<file path="src/rtl/mux4_scan_ctrl.sv">
`default_nettype none
// ============================================================================
// Module   : mux4_scan_ctrl
// Purpose  : Round-robin select generator for a downstream 4x1 mux. It grants
//            one of four request channels, holds the select for DWELL clocks,
//            and flags when a selection is valid and when its dwell completes.
//            This is a Moore machine, and every output comes from a register.
// Ports    : clk       - system clock, rising edge
//            rst_n     - synchronous active-low reset
//            en        - scan enable; low aborts the current dwell
//            req[3:0]  - channel requests (bit0 = A/sel 00 .. bit3 = D/sel 11)
//            sel1/sel2 - mux select MSB/LSB
//            valid     - select holds a granted channel
//            ch_done   - one-cycle pulse on the final dwell cycle
//            busy      - FSM is not IDLE
//            grant_cnt - (MUX4_SCAN_STATUS_EN only) completed-dwell count
// Options  : `define MUX4_SCAN_STATUS_EN adds the 8-bit grant_cnt output
// Revision : 1.0 - initial release
// ============================================================================
module mux4_scan_ctrl #(
    parameter int DWELL = 4,
    parameter int CNT_W = 3
) (
    input  logic       clk,
    input  logic       rst_n,
    input  logic       en,
    input  logic [3:0] req,
    output logic       sel1,
    output logic       sel2,
    output logic       valid,
    output logic       ch_done,
`ifdef MUX4_SCAN_STATUS_EN
    output logic       busy,
    output logic [7:0] grant_cnt
`else
    output logic       busy
`endif
);

    typedef enum logic [0:0] {
        ST_IDLE = 1'b0,
        ST_HOLD = 1'b1
    } state_t;

    // The counter holds the number of dwell cycles still to come after the
    // current one. A grant loads DWELL-1, and the final cycle has count 0.
    localparam logic [CNT_W-1:0] C_RELOAD   = CNT_W'(DWELL - 1);
    localparam logic [CNT_W-1:0] C_CNT_ONE  = CNT_W'(1);
    localparam logic [CNT_W-1:0] C_CNT_ZERO = '0;
    // When the dwell is a single cycle, the grant cycle is also the last cycle.
    localparam logic             C_DONE_ON_ENTRY = (DWELL == 1);

    state_t           r_state;
    state_t           w_state_nxt;
    logic [1:0]       r_ptr;
    logic [1:0]       w_ptr_nxt;
    logic [1:0]       r_sel;
    logic [1:0]       w_sel_nxt;
    logic [CNT_W-1:0] r_cnt;
    logic [CNT_W-1:0] w_cnt_nxt;
    logic             r_valid;
    logic             w_valid_nxt;
    logic             r_done;
    logic             w_done_nxt;

    logic [1:0]       w_pick;
    logic [1:0]       w_cand;
    logic             w_pick_ok;
    logic             w_grant;

    // ------------------------------------------------------------------------
    // Round-robin pick: search from r_ptr+1 and wrap around. The loop walks
    // from the farthest candidate toward the nearest one. The last match it
    // writes is therefore the first requester in search order. Offset 4 wraps
    // back to r_ptr itself, so a lone requester is granted again.
    // ------------------------------------------------------------------------
    always_comb begin
        w_pick    = r_ptr;
        w_cand    = r_ptr;
        w_pick_ok = |req;
        for (int k = 4; k >= 1; k--) begin
            w_cand = r_ptr + 2'(k);
            if (req[w_cand]) begin
                w_pick = w_cand;
            end
        end
    end

    // ------------------------------------------------------------------------
    // Next-state and next-output logic
    // ------------------------------------------------------------------------
    always_comb begin
        w_state_nxt = r_state;
        w_sel_nxt   = r_sel;
        w_ptr_nxt   = r_ptr;
        w_cnt_nxt   = r_cnt;
        w_valid_nxt = r_valid;
        w_done_nxt  = 1'b0;
        w_grant     = 1'b0;

        case (r_state)
            ST_IDLE: begin
                w_valid_nxt = 1'b0;
                if (en && w_pick_ok) begin
                    w_grant = 1'b1;
                end
            end
            ST_HOLD: begin
                if (!en) begin
                    // Abort. The pointer keeps the aborted channel, and no
                    // done pulse is produced for the partial dwell.
                    w_state_nxt = ST_IDLE;
                    w_valid_nxt = 1'b0;
                end else if (r_cnt != C_CNT_ZERO) begin
                    // The dwell continues whatever req does. The done pulse
                    // lines up with the cycle whose count is zero.
                    w_cnt_nxt  = r_cnt - C_CNT_ONE;
                    w_done_nxt = (r_cnt == C_CNT_ONE);
                end else if (w_pick_ok) begin
                    // Back-to-back grant with no idle bubble.
                    w_grant = 1'b1;
                end else begin
                    w_state_nxt = ST_IDLE;
                    w_valid_nxt = 1'b0;
                end
            end
            default: begin
                w_state_nxt = ST_IDLE;
                w_valid_nxt = 1'b0;
            end
        endcase

        if (w_grant) begin
            w_state_nxt = ST_HOLD;
            w_sel_nxt   = w_pick;
            w_ptr_nxt   = w_pick;
            w_cnt_nxt   = C_RELOAD;
            w_valid_nxt = 1'b1;
            w_done_nxt  = C_DONE_ON_ENTRY;
        end
    end

    // ------------------------------------------------------------------------
    // State and output registers
    // ------------------------------------------------------------------------
    always_ff @(posedge clk) begin
        if (!rst_n) begin
            r_state <= ST_IDLE;
            r_sel   <= 2'b00;
            r_ptr   <= 2'b11;       // the first search then starts at channel 0
            r_cnt   <= C_CNT_ZERO;
            r_valid <= 1'b0;
            r_done  <= 1'b0;
        end else begin
            r_state <= w_state_nxt;
            r_sel   <= w_sel_nxt;
            r_ptr   <= w_ptr_nxt;
            r_cnt   <= w_cnt_nxt;
            r_valid <= w_valid_nxt;
            r_done  <= w_done_nxt;
        end
    end

    assign sel1    = r_sel[1];
    assign sel2    = r_sel[0];
    assign valid   = r_valid;
    assign ch_done = r_done;
    assign busy    = (r_state == ST_HOLD);

`ifdef MUX4_SCAN_STATUS_EN
    // Count completed dwells. The count advances at the end of each cycle
    // that shows a done pulse. An aborted dwell never pulses, so it is not
    // counted.
    logic [7:0] r_grant_cnt;

    always_ff @(posedge clk) begin
        if (!rst_n) begin
            r_grant_cnt <= 8'd0;
        end else if (r_done) begin
            r_grant_cnt <= r_grant_cnt + 8'd1;
        end
    end

    assign grant_cnt = r_grant_cnt;
`endif

endmodule
`default_nettype wire

</file>
<file path="config.mk">
export PLATFORM = ihp-sg13g2
export DESIGN_NAME = mux4_scan_ctrl
export DESIGN_NICKNAME = d
export VERILOG_FILES = /design/src/rtl/mux4_scan_ctrl.sv
export SDC_FILE = /design/constraint.sdc
export NUM_CORES = 1
export LEC_CHECK = 0
export BUFFER_PORTS_ARGS = -buffer_cell sg13g2_buf_2
export CAP_MARGIN = 20
export CORE_AREA = 17 17 80 83
export CTS_CLUSTER_SIZE = 4
export DETAILED_ROUTE_END_ITERATION = 10
export DIE_AREA = 0 0 97 100
export GPL_TIMING_DRIVEN = 0
export PLACE_DENSITY = 0.5
export SETUP_SLACK_MARGIN = 0.02
export SLEW_MARGIN = 0
export SYNTH_ARGS = -nofsm -noshare
export SYNTH_HDL_FRONTEND = slang
export SYNTH_SLANG_ARGS = --single-unit
</file>
<file path="constraint.sdc">
create_clock -name clk -period 2.1 [get_ports clk]
set_clock_uncertainty 0.1 [all_clocks]
set_input_delay 0.105 -clock clk [delete_from_list [all_inputs] [get_ports clk]]
set_output_delay 0.105 -clock clk [all_outputs]
set_load 0.1 [all_outputs]
</file>
==> results of run 1 <==
-- routing by layer --
metal | wire length [um] | vias up | part of all wire | GRT usage
Metal1 | - | 268 | - | -
Metal2 | 1050 | 189 | 0.63 | 0.0799
Metal3 | 602 | 2 | 0.36 | 0.0361
Metal4 | 2 | 0 | 0.0012 | 0
Metal5 | 0 | - | 0 | 0
-- power breakdown --
group / internal, W / switching [W]
combinational: 0.0000223 / 0.0000447
sequential: 0.000268 / 0.00000637
clock: 0.0000284 / 0.0000390
-- cell families (layout without fill, tap and decap cells) --
logic type             after synthesis  after routing  share of synthesized area
AND/OR/NAND/NOR                     32             32                      0.291
buffers and inverters                5             20                     0.0278
flip-flops                          10             10                      0.501
other                                1             10                    0.00742
AO/OA/AOI/OAI                       15             15                      0.173
-- state kept, by name, indices dropped and copies added (netlist names) --
name and cells:
busy 1, r_ptr 2, valid 1, r_cnt 3, r_sel 2, ch_done 1
-- synthesized netlist by cell type --
library cell,count,area (um^2)
sg13g2_inv_1,5,27.2
sg13g2_and4_1,1,14.5
sg13g2_nand2b_1,7,63.5
sg13g2_a22oi_1,1,10.8
sg13g2_dfrbpq_1,10,490
sg13g2_or3_1,1,12.7
sg13g2_and2_1,2,18.1
sg13g2_nor4_1,1,10.9
sg13g2_nand4_1,2,21.8
sg13g2_a221oi_1,3,43.5
sg13g2_nor2_1,7,50.8
sg13g2_nand2_1,4,29.0
sg13g2_nor2b_1,3,27.2
sg13g2_tiehi,1,7.26
sg13g2_nand3_1,3,27.2
sg13g2_a21o_1,4,50.8
sg13g2_or2_1,1,9.07
sg13g2_o21ai_1,5,45.4
sg13g2_a21oi_1,2,18.1
-- final cells by class --
cell class	count	area share
tie	10	0.0616
sequential	10	0.416
timing repair buffer	12	0.0909
clock buffer	3	0.0231
inverter	5	0.0231
multi-input combinational	47	0.385
-- worst max-delay path: stages, from the launching register on --
cell and delay [ns]:
sg13g2_dfrbpq_1 0.20, sg13g2_or3_1 0.18, sg13g2_a221oi_1 0.38, sg13g2_nand4_1 0.25, sg13g2_a21oi_1 0.10
-- per-stage QoR --
stage	std cells	area (um^2)	total power, W	utilization	setup slack (ns)
final	87	1180	0.000409	0.312	0.764
after CTS	87	1180	0.000413	0.312	0.727
after floorplan	72	1040	0.000327	-	0.765
after global routing	87	1180	0.000430	0.312	0.608
after global placement	83	1140	0.000345	0.303	0.768
after detailed placement	84	1150	0.000345	0.305	0.746
-- path summary, 6_finish.rpt --
check                                to                  start  cells past startpoint
setup / recovery  r_sel[1]$_SDFFE_PN0P_  r_cnt[2]$_SDFFE_PP0P_                      4
hold / removal    r_ptr[0]$_SDFFE_PN1P_                  rst_n                      2
hold reg to reg      ch_done$_SDFF_PP0_  r_cnt[2]$_SDFFE_PP0P_                      1
setup reg to reg  r_sel[1]$_SDFFE_PN0P_  r_cnt[2]$_SDFFE_PP0P_                      4
==> results by stage, run 1 <==
Timing:
- The max-slew violation total from the final report came to 0.
- Setup violations remaining at the end of the flow were counted as 0.
- The number of max-fanout violations in the final report is 0.
- After layout, the minimum clock period comes to between 1 and 1.5 ns.
- At the pin with the least slew margin, the transition time is ~0.44 ns.
- Setup repair after global routing left no endpoint under its margin.
- Derived from the worst setup path, the maximum achievable clock frequency is 748 MHz.
- The setup TNS after final layout is 0 ns.
- The final-layout worst hold slack is 0.0188 ns.
- The final hold violation count is 0.
- The worst max-slew margin expressed relative to the limit is 0.825.
- Dividing the final minimum period by the clock period gives 0.636.

Layout:
- After the last flow step, the layout net total stands at 96.
- The filler cells instantiated in the layout total approximately 270.
- The number of antenna diodes in the final layout is 0.
- The combined area of the multi-input logic cells is about 450 um^2.
- Of the cells placed in the final design, the portion with a size suffix greater than 1 is 0.161.
- Leaving out fill and tap cells, the most frequent cell in the layout is sg13g2_buf_2.
- Compared with the post-synthesis result, the final layout area differs by 20.4%.
- Summing all flip-flop and latch instances after layout gives 490 um^2.
- In the layout the commonest cells are sg13g2_buf_2 (14), sg13g2_dfrbpq_1 (10), sg13g2_tiehi (10).

Detailed routing:
- The count of antenna-violating nets left after detailed routing is 0.
- The total detailed-routing wirelength is roughly 1700 um.
- The DRC marker count from the first detailed-route iteration is 12.
- The via count is approximately 460.
- In the routed design, unresolved DRC markers number 0.
- Dividing the detail-routed wire length by the instance count gives approximately 19 um.
- The first TritonRoute pass finished after 2 iterations.
- Using the TritonRoute via totals, the vias-per-cell ratio works out to roughly 5.3.

Worst setup path:
- The type of element capturing the critical path is a flip-flop.
- At the worst endpoint, the arrival time is about 1.3 ns.
- In this run the worst path has a maximum fanout of 7.
- STA classifies the critical path startpoint as a flip-flop.
- The worst path required time is 2.04 ns.
- The startpoint-to-endpoint class of the critical path is reg2reg.
- The setup slack on the worst flop-to-flop path is 0.76 ns.

Clock tree:
- Hold repair after CTS inserted 0 buffers.
- The clock slew seen by the registers of the worst setup and hold paths is approximately 0.06 ns.
- The later pin in the worst-skew pair is clocked with a latency of between 0.15 and 0.2 ns.
- The number of CTS-inserted buffers is 3.
- The clock tree from TritonCTS is done.
- The quantity of gates resized following cts is 0.
- The H-tree depth is 1.
- The tree built by TritonCTS fans out to 10 sinks.
- The number of buffers inserted by post-CTS setup repair is 0.
- The clock root buffer is sg13g2_buf_2.
- The maximum clock insertion buffer count is 2.

Power:
- In this run the static leakage power is approximately 160 nW.
- The total power per unit cell area is 347 nW/um^2.
- The worst-case IR drop observed on VDD is ~1500 uV.

Yosys:
- The average cell area after synthesis is 15.5 um^2.
- The number of distinct library cells after synthesis is 19.
- For this run, the number of Yosys warnings is 1.
- The gate count after technology mapping is 63.
- The synthesized design contains 10 register bits.
- The synthesized netlist occupies a cell area of roughly 980 um^2.
- The share of the Yosys chip area taken by registers is 0.501.

Floorplanning:
- The design received a total of 0 well taps at floorplan.
- The horizontal die dimension is approximately 97 um.
- The die extent in y is 100 um.
- The I/O pin total is 12.
- In this run the core area contains 16 standard-cell rows.
- The initial utilization of the core area, before any placement, comes to 0.259.
- The die covers 9700 um^2.
- The total area inside the core boundary comes to 3770 um^2.

Flow run:
- The max-cap violation count is 0.

Placed design:
- The count of input and output buffers is 11.
- The HPWL after detailed placement is between 1000 and 1500 um.
- The congestion estimate from routability-driven global placement came to about 0.45.

Hold path:
- The min-delay analysis places its worst path in the category in2reg.

GRT:
- After global routing the overflow that remains totals 0.
- The number of global-route vias before repair is 483.
- The maximum number of pins on one net before global-route repair is 9.
- The first-pass GRT wire length is roughly 2800 um.
- In the global route stage, overall resource usage came out at 0.0273.
- The number of antenna violations at the first check in global routing is 0.

Status:
- The flow ran to the end, and the final reports show no timing, DRC or antenna violations.
Note: power is estimated with default switching activity, not from simulation.
==> run 2: changes to the inputs <==
Clock period 2.1 ns to 1.23 ns, I/O delays scaled along.
==> results by stage, run 2 (synthesized netlist as in run 1, its figures left out) <==
Layout:
- The diode insertion count for antenna repair is 0.
- The cell area after layout is 1220 um^2.
- Of the cells placed in the final design, the portion with a size suffix greater than 1 is 0.187.
- The utilization after layout is 0.324.
- The largest registers in the layout are r_cnt: 3 flops, r_ptr: 2 flops, r_sel: 2 flops.
- In the layout the commonest cells are sg13g2_buf_2 (16), sg13g2_tiehi (10), sg13g2_dfrbpq_1 (9).
- Relative to the synthesized area, the layout overhead comes to 24.9%.
- The number of fill cells is around 270.
- The register with the most flip-flops in the layout has 3 of them.
- Once layout is complete, the cells apart from fillers number slightly above 90.
- The leading cell type in the layout, fill and taps excluded is sg13g2_buf_2.
- More flip-flops sit in one register than any other, and that register is r_cnt.
- The net total in the final layout is 99.
- In the final layout, flip-flops and latches occupy 492 um^2.
- In the final layout, the multi-input gates occupy 454 um^2.

Worst setup path:
- The worst setup path is launched from a flip-flop.
- For the worst setup path, the data arrival time is around 1.1 ns.
- The worst setup path is captured at a flip-flop.
- The largest fanout on the critical path is 4.
- The worst path required time is around 1.2 ns.
- The startpoint-to-endpoint class of the critical path is reg2reg.

Timing:
- The share of the cycle needed by the critical path after routing is 0.902.
- The number of max-fanout violations in the final report is 0.
- The timing-limited maximum frequency is between 900 and 1000 MHz.
- The transition time at the pin with the least slew margin is about 0.22 ns.
- The max-slew violation total from the final report was 0.
- Across all hold checks on the routed design, the worst slack comes to slightly below 0.009 ns.
- The final hold violation count is 0.
- The routed design could run at a clock period as short as 1.11 ns.
- Setup repair after global routing left no endpoint under its margin.
- Headroom to the max-slew limit came out at 0.914.
- Setup violations remaining at the end of the flow were counted as 0.

Placed design:
- The final weighted congestion in routability-driven placement is about 0.44.
- Once placement completed, the tool counted placed cells totaling between 80 and 90.
- The count of input and output buffers is 11.
- The detailed-placement wirelength estimate is approximately 1300 um.
- The placement-stage cell area is ~1200 um^2.

Detailed routing:
- The length of routed Metal4 wiring is approximately 6 um.
- The Metal3 wire length is 615 um.
- The highest metal layer carrying signal wires in the routed design is Metal4.
- The DRC marker count from the first detailed-route iteration is 15.
- Detailed routing inserted a total of 482 vias.
- In the routed design, unresolved DRC markers number 0.
- The final layout contains routed wiring with a total length of roughly 1700 um.
- Dividing the detail-routed wire length by the instance count gives 18.8 um.
- The first detailed-routing pass ran for 3 iterations.
- The detailed-routing wirelength on Metal2 is about 1100 um.
- In the routed layout, each cell is associated on average with a via count of about 5.3.
- The count of antenna-violating nets left after detailed routing is 0.

Power:
- In this run the static leakage power is 161 nW.
- IR analysis of the VDD net gives a maximum drop of about 2300 uV.
- The total power per unit cell area is 588 nW/um^2.

Floorplanning:
- The horizontal die dimension is 97 um.
- The die extent in y is 100 um.
- The area enclosed by the die boundary is 9700 um^2.
- The number of core rows is 16.
- The I/O pin total is 12.
- The placeable core region is approximately 3800 um^2.
- The design received a total of 0 well taps at floorplan.
- The initial utilization of the core area, before any placement, comes to 0.259.

GRT:
- For this run, the total global-route usage over all layers was measured as 0.0275.
- The number of antenna violations at the first check in global routing came to 0.
- The first-pass GRT wire length is around 2800 um.
- Entering global routing, the biggest net connects 9 pins.
- The overflow left after global routing is 0.
- The number of global-route vias before repair is a little over 500.

Clock tree:
- The clock slew seen by the registers of the worst setup and hold paths is 0.06 ns.
- The clock insertion delay at the later pin of the skew report is 0.16 ns.
- The clock net sink count is 10.
- In this run the deepest clock path goes through 2 buffers.
- The clock root buffer is sg13g2_buf_2.
- In this run, CTS created clock tree buffers numbering 3.
- CTS built an H-tree with a depth of 1.
- The clock tree from TritonCTS is done.

Hold path:
- The class of the tightest hold or removal check is in2reg.

Status:
- The run finished with clean final reports.

Flow run:
- The tool flagged a number of max-cap violations equal to 0.
## run 2: changes by cell type in the layout (fill, tap and decap cells not counted)
cell	change
sg13g2_buf_2	+2
sg13g2_buf_1	+1
sg13g2_dfrbpq_2	+1
sg13g2_dlygate4sd3_1	+1
sg13g2_dfrbpq_1	-1
## run 2: report_power, final
group / internal (W) / total (W) / switching, W
clock network: 0.0000577 / 0.000129 / 0.0000712
logic: 0.0000422 / 0.000120 / 0.0000782
registers: 0.000457 / 0.000468 / 0.0000106
total: 0.000557 / 0.000717 / 0.000160
## run 2: area by class of cell
| cell class | count | share of cell area |
|---|---|---|
| flip-flops and latches | 10 | 0.403 |
| multi-input cells | 47 | 0.371 |
| repair buffers | 15 | 0.116 |
| tie cells | 10 | 0.0594 |
| clock buffers | 4 | 0.0282 |
| inverters | 5 | 0.0223 |
## run 2: metrics by stage
stage	worst slack, ns	power [W]	setup TNS (ns)
detailed placement	-0.115	0.000590	-0.301
global placement	-0.114	0.000590	-0.313
CTS	0.103	0.000722	0
global route	0.0305	0.000751	0
finish	0.120	0.000717	0
floorplan	0.0833	0.000559	0
## run 2: critical path: stages, from the launching register on
cell,delay (ns)
sg13g2_dfrbpq_1,0.20
sg13g2_or3_1,0.19
sg13g2_a221oi_1,0.14
sg13g2_buf_2,0.13
sg13g2_nand4_1,0.14
sg13g2_a21oi_1,0.09
## run 2: worst paths after layout
path / slack, ns / depth (start not counted) / endpoint / from
setup / recovery: 0.12 / 5 / r_sel[1]$_SDFFE_PN0P_ / r_cnt[2]$_SDFFE_PP0P_
hold / removal: 0.009 / 3 / ch_done$_SDFF_PP0_ / en
hold reg to reg: 0.19 / 1 / ch_done$_SDFF_PP0_ / r_cnt[2]$_SDFFE_PP0P_
setup reg to reg: 0.12 / 5 / r_sel[1]$_SDFFE_PN0P_ / r_cnt[2]$_SDFFE_PP0P_
## run 2: routing by layer
metal,GRT usage,up-vias
Metal4,0,0
Metal5,0,-
Metal2,0.0799,207
Metal1,-,273
Metal3,0.0368,2
## run 2: repair_timing
| item | CTS | global route |
|---|---|---|
| pin swaps | 1 | 0 |
| hold buffers | 1 | 0 |
| gates resized for setup | 0 | 1 |
| setup buffers | 2 | 0 |
| endpoints found under the setup margin | 4 | 1 |
| hold endpoints to repair | 4 | 0 |
==> run 3: changes to the inputs <==
Settings changed: PLACE_DENSITY 0.5 to 0.46, SKIP_LAST_GASP set to 1.
Clock period 1.23 ns to 1.05 ns, I/O delays scaled along.
==> results by stage, run 3 (synthesized netlist as in run 1, its figures left out) <==
Worst setup path:
- The capturing point of the worst reg2reg path is r_ptr[1]$_SDFFE_PN1P_.
- The buffers plus inverters on the worst setup path is 2.
- The slowest stage of the critical path is the sg13g2_dfrbpq_2 cell.
- The critical path arrival is ~1.0 ns.
- The setup check on the worst reg-to-reg path leaves a slack of -0.009 ns.
- The cell family contributing the most delay on the critical path is simple AND/OR/NAND/NOR gates.
- The cell depth of the worst flop-to-flop path is 6.
- STA classifies the critical path startpoint as a flip-flop.
- Traced cell by cell, the critical path runs through or3_1 > a221oi_1 > buf_2 > buf_2 > o21ai_1 > nand2b_1.
- STA classifies the critical path endpoint as a flip-flop.
- The delay contributed by the slowest stage of the critical path is approximately 0.2 ns.
- Among the stages of the critical path, the cell type that occurs most often is sg13g2_buf_2.
- At the worst endpoint, the required time is ~1.0 ns.
- Along the worst path, the maximum fanout reaches 5.
- The startpoint-to-endpoint class of the critical path is reg2reg.
- The origin of the critical flop-to-flop path is r_cnt[1]$_SDFFE_PN0P_.

Detailed routing:
- The DRC marker count from the first detailed-route iteration is 25.
- The via count is approximately 500.
- The final layout contains routed wiring with a total length of roughly 1800 um.
- The average vias per placed instance is between 5 and 6.
- The total DRC errors in the routed layout is 0.
- Before antenna repair, the detailed router went through 4 iterations.
- Dividing the detail-routed wire length by the instance count gives approximately 19 um.
- Once detail routing completed, the nets flagged for antenna violations numbered 0.

Layout:
- For this run, the share of the core covered by cells in the final layout is 0.338.
- The area growth from synthesis to layout is 30.4%.
- The diode insertion count for antenna repair is 0.
- In the final layout, the share of cells above drive strength 1 is 0.229.
- Leaving out fill and tap cells, the most frequent cell in the layout is sg13g2_buf_2.
- The flip-flop count of the largest register, all copies and words added is 3.
- The largest registers in the layout are r_cnt: 3 flops, r_ptr: 2 flops, r_sel: 2 flops.
- The net total in the final layout is ~100.
- r_cnt holds more flip-flops than any other register.
- The top cell types in the final layout, fill and taps aside, are sg13g2_buf_2 (17), sg13g2_tiehi (10), sg13g2_nor2_1 (7), sg13g2_nand2b_1 (7), sg13g2_dfrbpq_1 (6).
- Summing all non-filler instances in the final layout gives an area of 1280 um^2.

Timing:
- Setup violations remaining at the end of the flow were counted as 2.
- Setup repair after global routing could not meet its margin everywhere.
- At the pin with the least slew margin, the transition time is 0.217 ns.
- The share of the cycle needed by the critical path after routing is 1.01.
- The worst max-slew margin expressed relative to the limit is 0.914.
- In the final timing run, aggregate negative setup slack is -0.0112 ns.
- The max-slew violation total from the final report is 0.
- The worst path in the final design needs a cycle of between 1 and 1.5 ns, including I/O delays and setup.
- The setup slack of the critical path after layout is -0.00904 ns.
- The timing-limited maximum frequency is between 900 and 1000 MHz.
- The final hold violation count was 0.
- The number of max-fanout violations in the final report was 0.

GRT:
- The global-route usage over all layers is 0.0275.
- Entering global routing, the biggest net connects 9 pins.
- The number of global-route vias before repair is 480.
- The overflow left after global routing is 0.
- The number of antenna violations at the first check in global routing came to 0.
- The first global-routing pass estimated around 2800 um of wire.

Power:
- After layout, the design draws a total of between 0.0008 and 0.0009 W.
- IR analysis of the VDD net gives a maximum drop of 2840 uV.
- The standby leakage power is approximately 160 nW.
- In this run the power density over the cells is 671 nW/um^2.

Floorplanning:
- During tapcell insertion the tool placed 0 well taps.
- The die covers 9700 um^2.
- For this design the top-level I/O count stands at 12.
- The floorplan step set the die height to roughly 100 um.
- The die is 97 um wide.
- The starting density of the core is 0.259.
- The core region is between 3000 and 4000 um^2.
- The initialized floorplan defines 16 standard-cell rows.

Hold path:
- The class of the tightest hold or removal check is in2reg.
- The startpoint of the most critical hold path is en.
- The path with the worst hold slack has its endpoint at valid$_SDFFE_PN0P_.
- Along the worst hold path, the cell count comes to 4.

Clock tree:
- After clock tree synthesis, the clock-pin slew on the worst setup and hold paths is about 0.07 ns.
- The tree is rooted in a sg13g2_buf_2.
- Counting along the longest clock path gives a buffer depth of 2.
- TritonCTS built the clock tree.
- The number of CTS-inserted buffers is 3.
- At the later pin of the worst-skew pair, clock insertion delay measures roughly 0.16 ns.
- For this design, the sink count on the clock tree is 10.
- CTS built an H-tree with a depth of 1.

Placed design:
- The placement-stage cell area is 1150 um^2.
- The detailed-placement wirelength estimate is roughly 1400 um.
- The count of input and output buffers is 11.
- The final weighted congestion in routability-driven placement is ~0.44.

Flow run:
- The max-cap violation count is 0.

Status:
- The flow ran to the end, but the final reports show violations.
- The final reports fail on setup timing.
[run 3: final cells by class]
| cell class | instances | area [um^2] |
|---|---|---|
| inverter | 5 | 27.2 |
| clock buffer | 4 | 34.5 |
| sequential | 10 | 497 |
| fill | 256 | 2500 |
| tie | 10 | 72.6 |
| timing repair buffer | 20 | 189 |
| multi-input combinational | 47 | 455 |
[run 3: worst reg2reg max path, stage by stage, from the launching register on]
cell             delay, ns
sg13g2_dfrbpq_2       0.20
sg13g2_or3_1          0.16
sg13g2_a221oi_1       0.14
sg13g2_buf_2          0.12
sg13g2_buf_2          0.10
sg13g2_o21ai_1        0.07
sg13g2_nand2b_1       0.08
[run 3: how the worst max path moves through the flow]
| stage | start | end | cells after the start | slack, ns |
|---|---|---|---|---|
| final | r_cnt[1]$_SDFFE_PN0P_ | r_ptr[1]$_SDFFE_PN1P_ | 6 | -0.009 |
| after global routing | r_cnt[1]$_SDFFE_PN0P_ | r_sel[0]$_SDFFE_PN0P_ | 6 | -0.07 |
| after CTS | r_cnt[1]$_SDFFE_PN0P_ | r_ptr[1]$_SDFFE_PN1P_ | 5 | -0.04 |
| after detailed placement | r_cnt[2]$_SDFFE_PP0P_ | r_sel[1]$_SDFFE_PN0P_ | 4 | -0.28 |
| after global placement | r_cnt[2]$_SDFFE_PP0P_ | r_sel[1]$_SDFFE_PN0P_ | 4 | -0.32 |
| after floorplan | busy$_SDFF_PN0_ | r_ptr[0]$_SDFFE_PN1P_ | 3 | -0.1 |
[run 3: metrics by stage]
step           setup slack (ns)  instances  hold slack [ns]
6_report               -0.00904         96           0.0609
5_1_grt                 -0.0685         96           0.0625
4_1_cts                 -0.0429         94           0.0564
3_5_place_dp             -0.280         84            0.136
3_3_place_gp             -0.325         83            0.139
2_1_floorplan           -0.0966         72           0.0179
[run 3: metal layers]
layer	routed length, um	vias up	global-route usage
Metal4	8	0	0
Metal1	-	284	-
Metal2	1170	206	0.0884
Metal3	612	4	0.0308
Metal5	0	-	0
[run 3: repair_timing]
| action | in CTS | in global routing |
|---|---|---|
| gates resized for setup | 4 | 1 |
| hold endpoints to repair | 4 | 0 |
| setup endpoints to repair | 5 | 6 |
| pin swaps | 3 | 2 |
| setup buffers | 4 | 2 |
| gates cloned | 0 | 0 |
| hold buffers | 2 | 0 |
[run 3: power breakdown]
group,switching (W),internal [W]
Sequential,0.0000110,0.000538
Clock,0.0000858,0.0000676
Combinational,0.0000962,0.0000569
Total,0.000193,0.000662
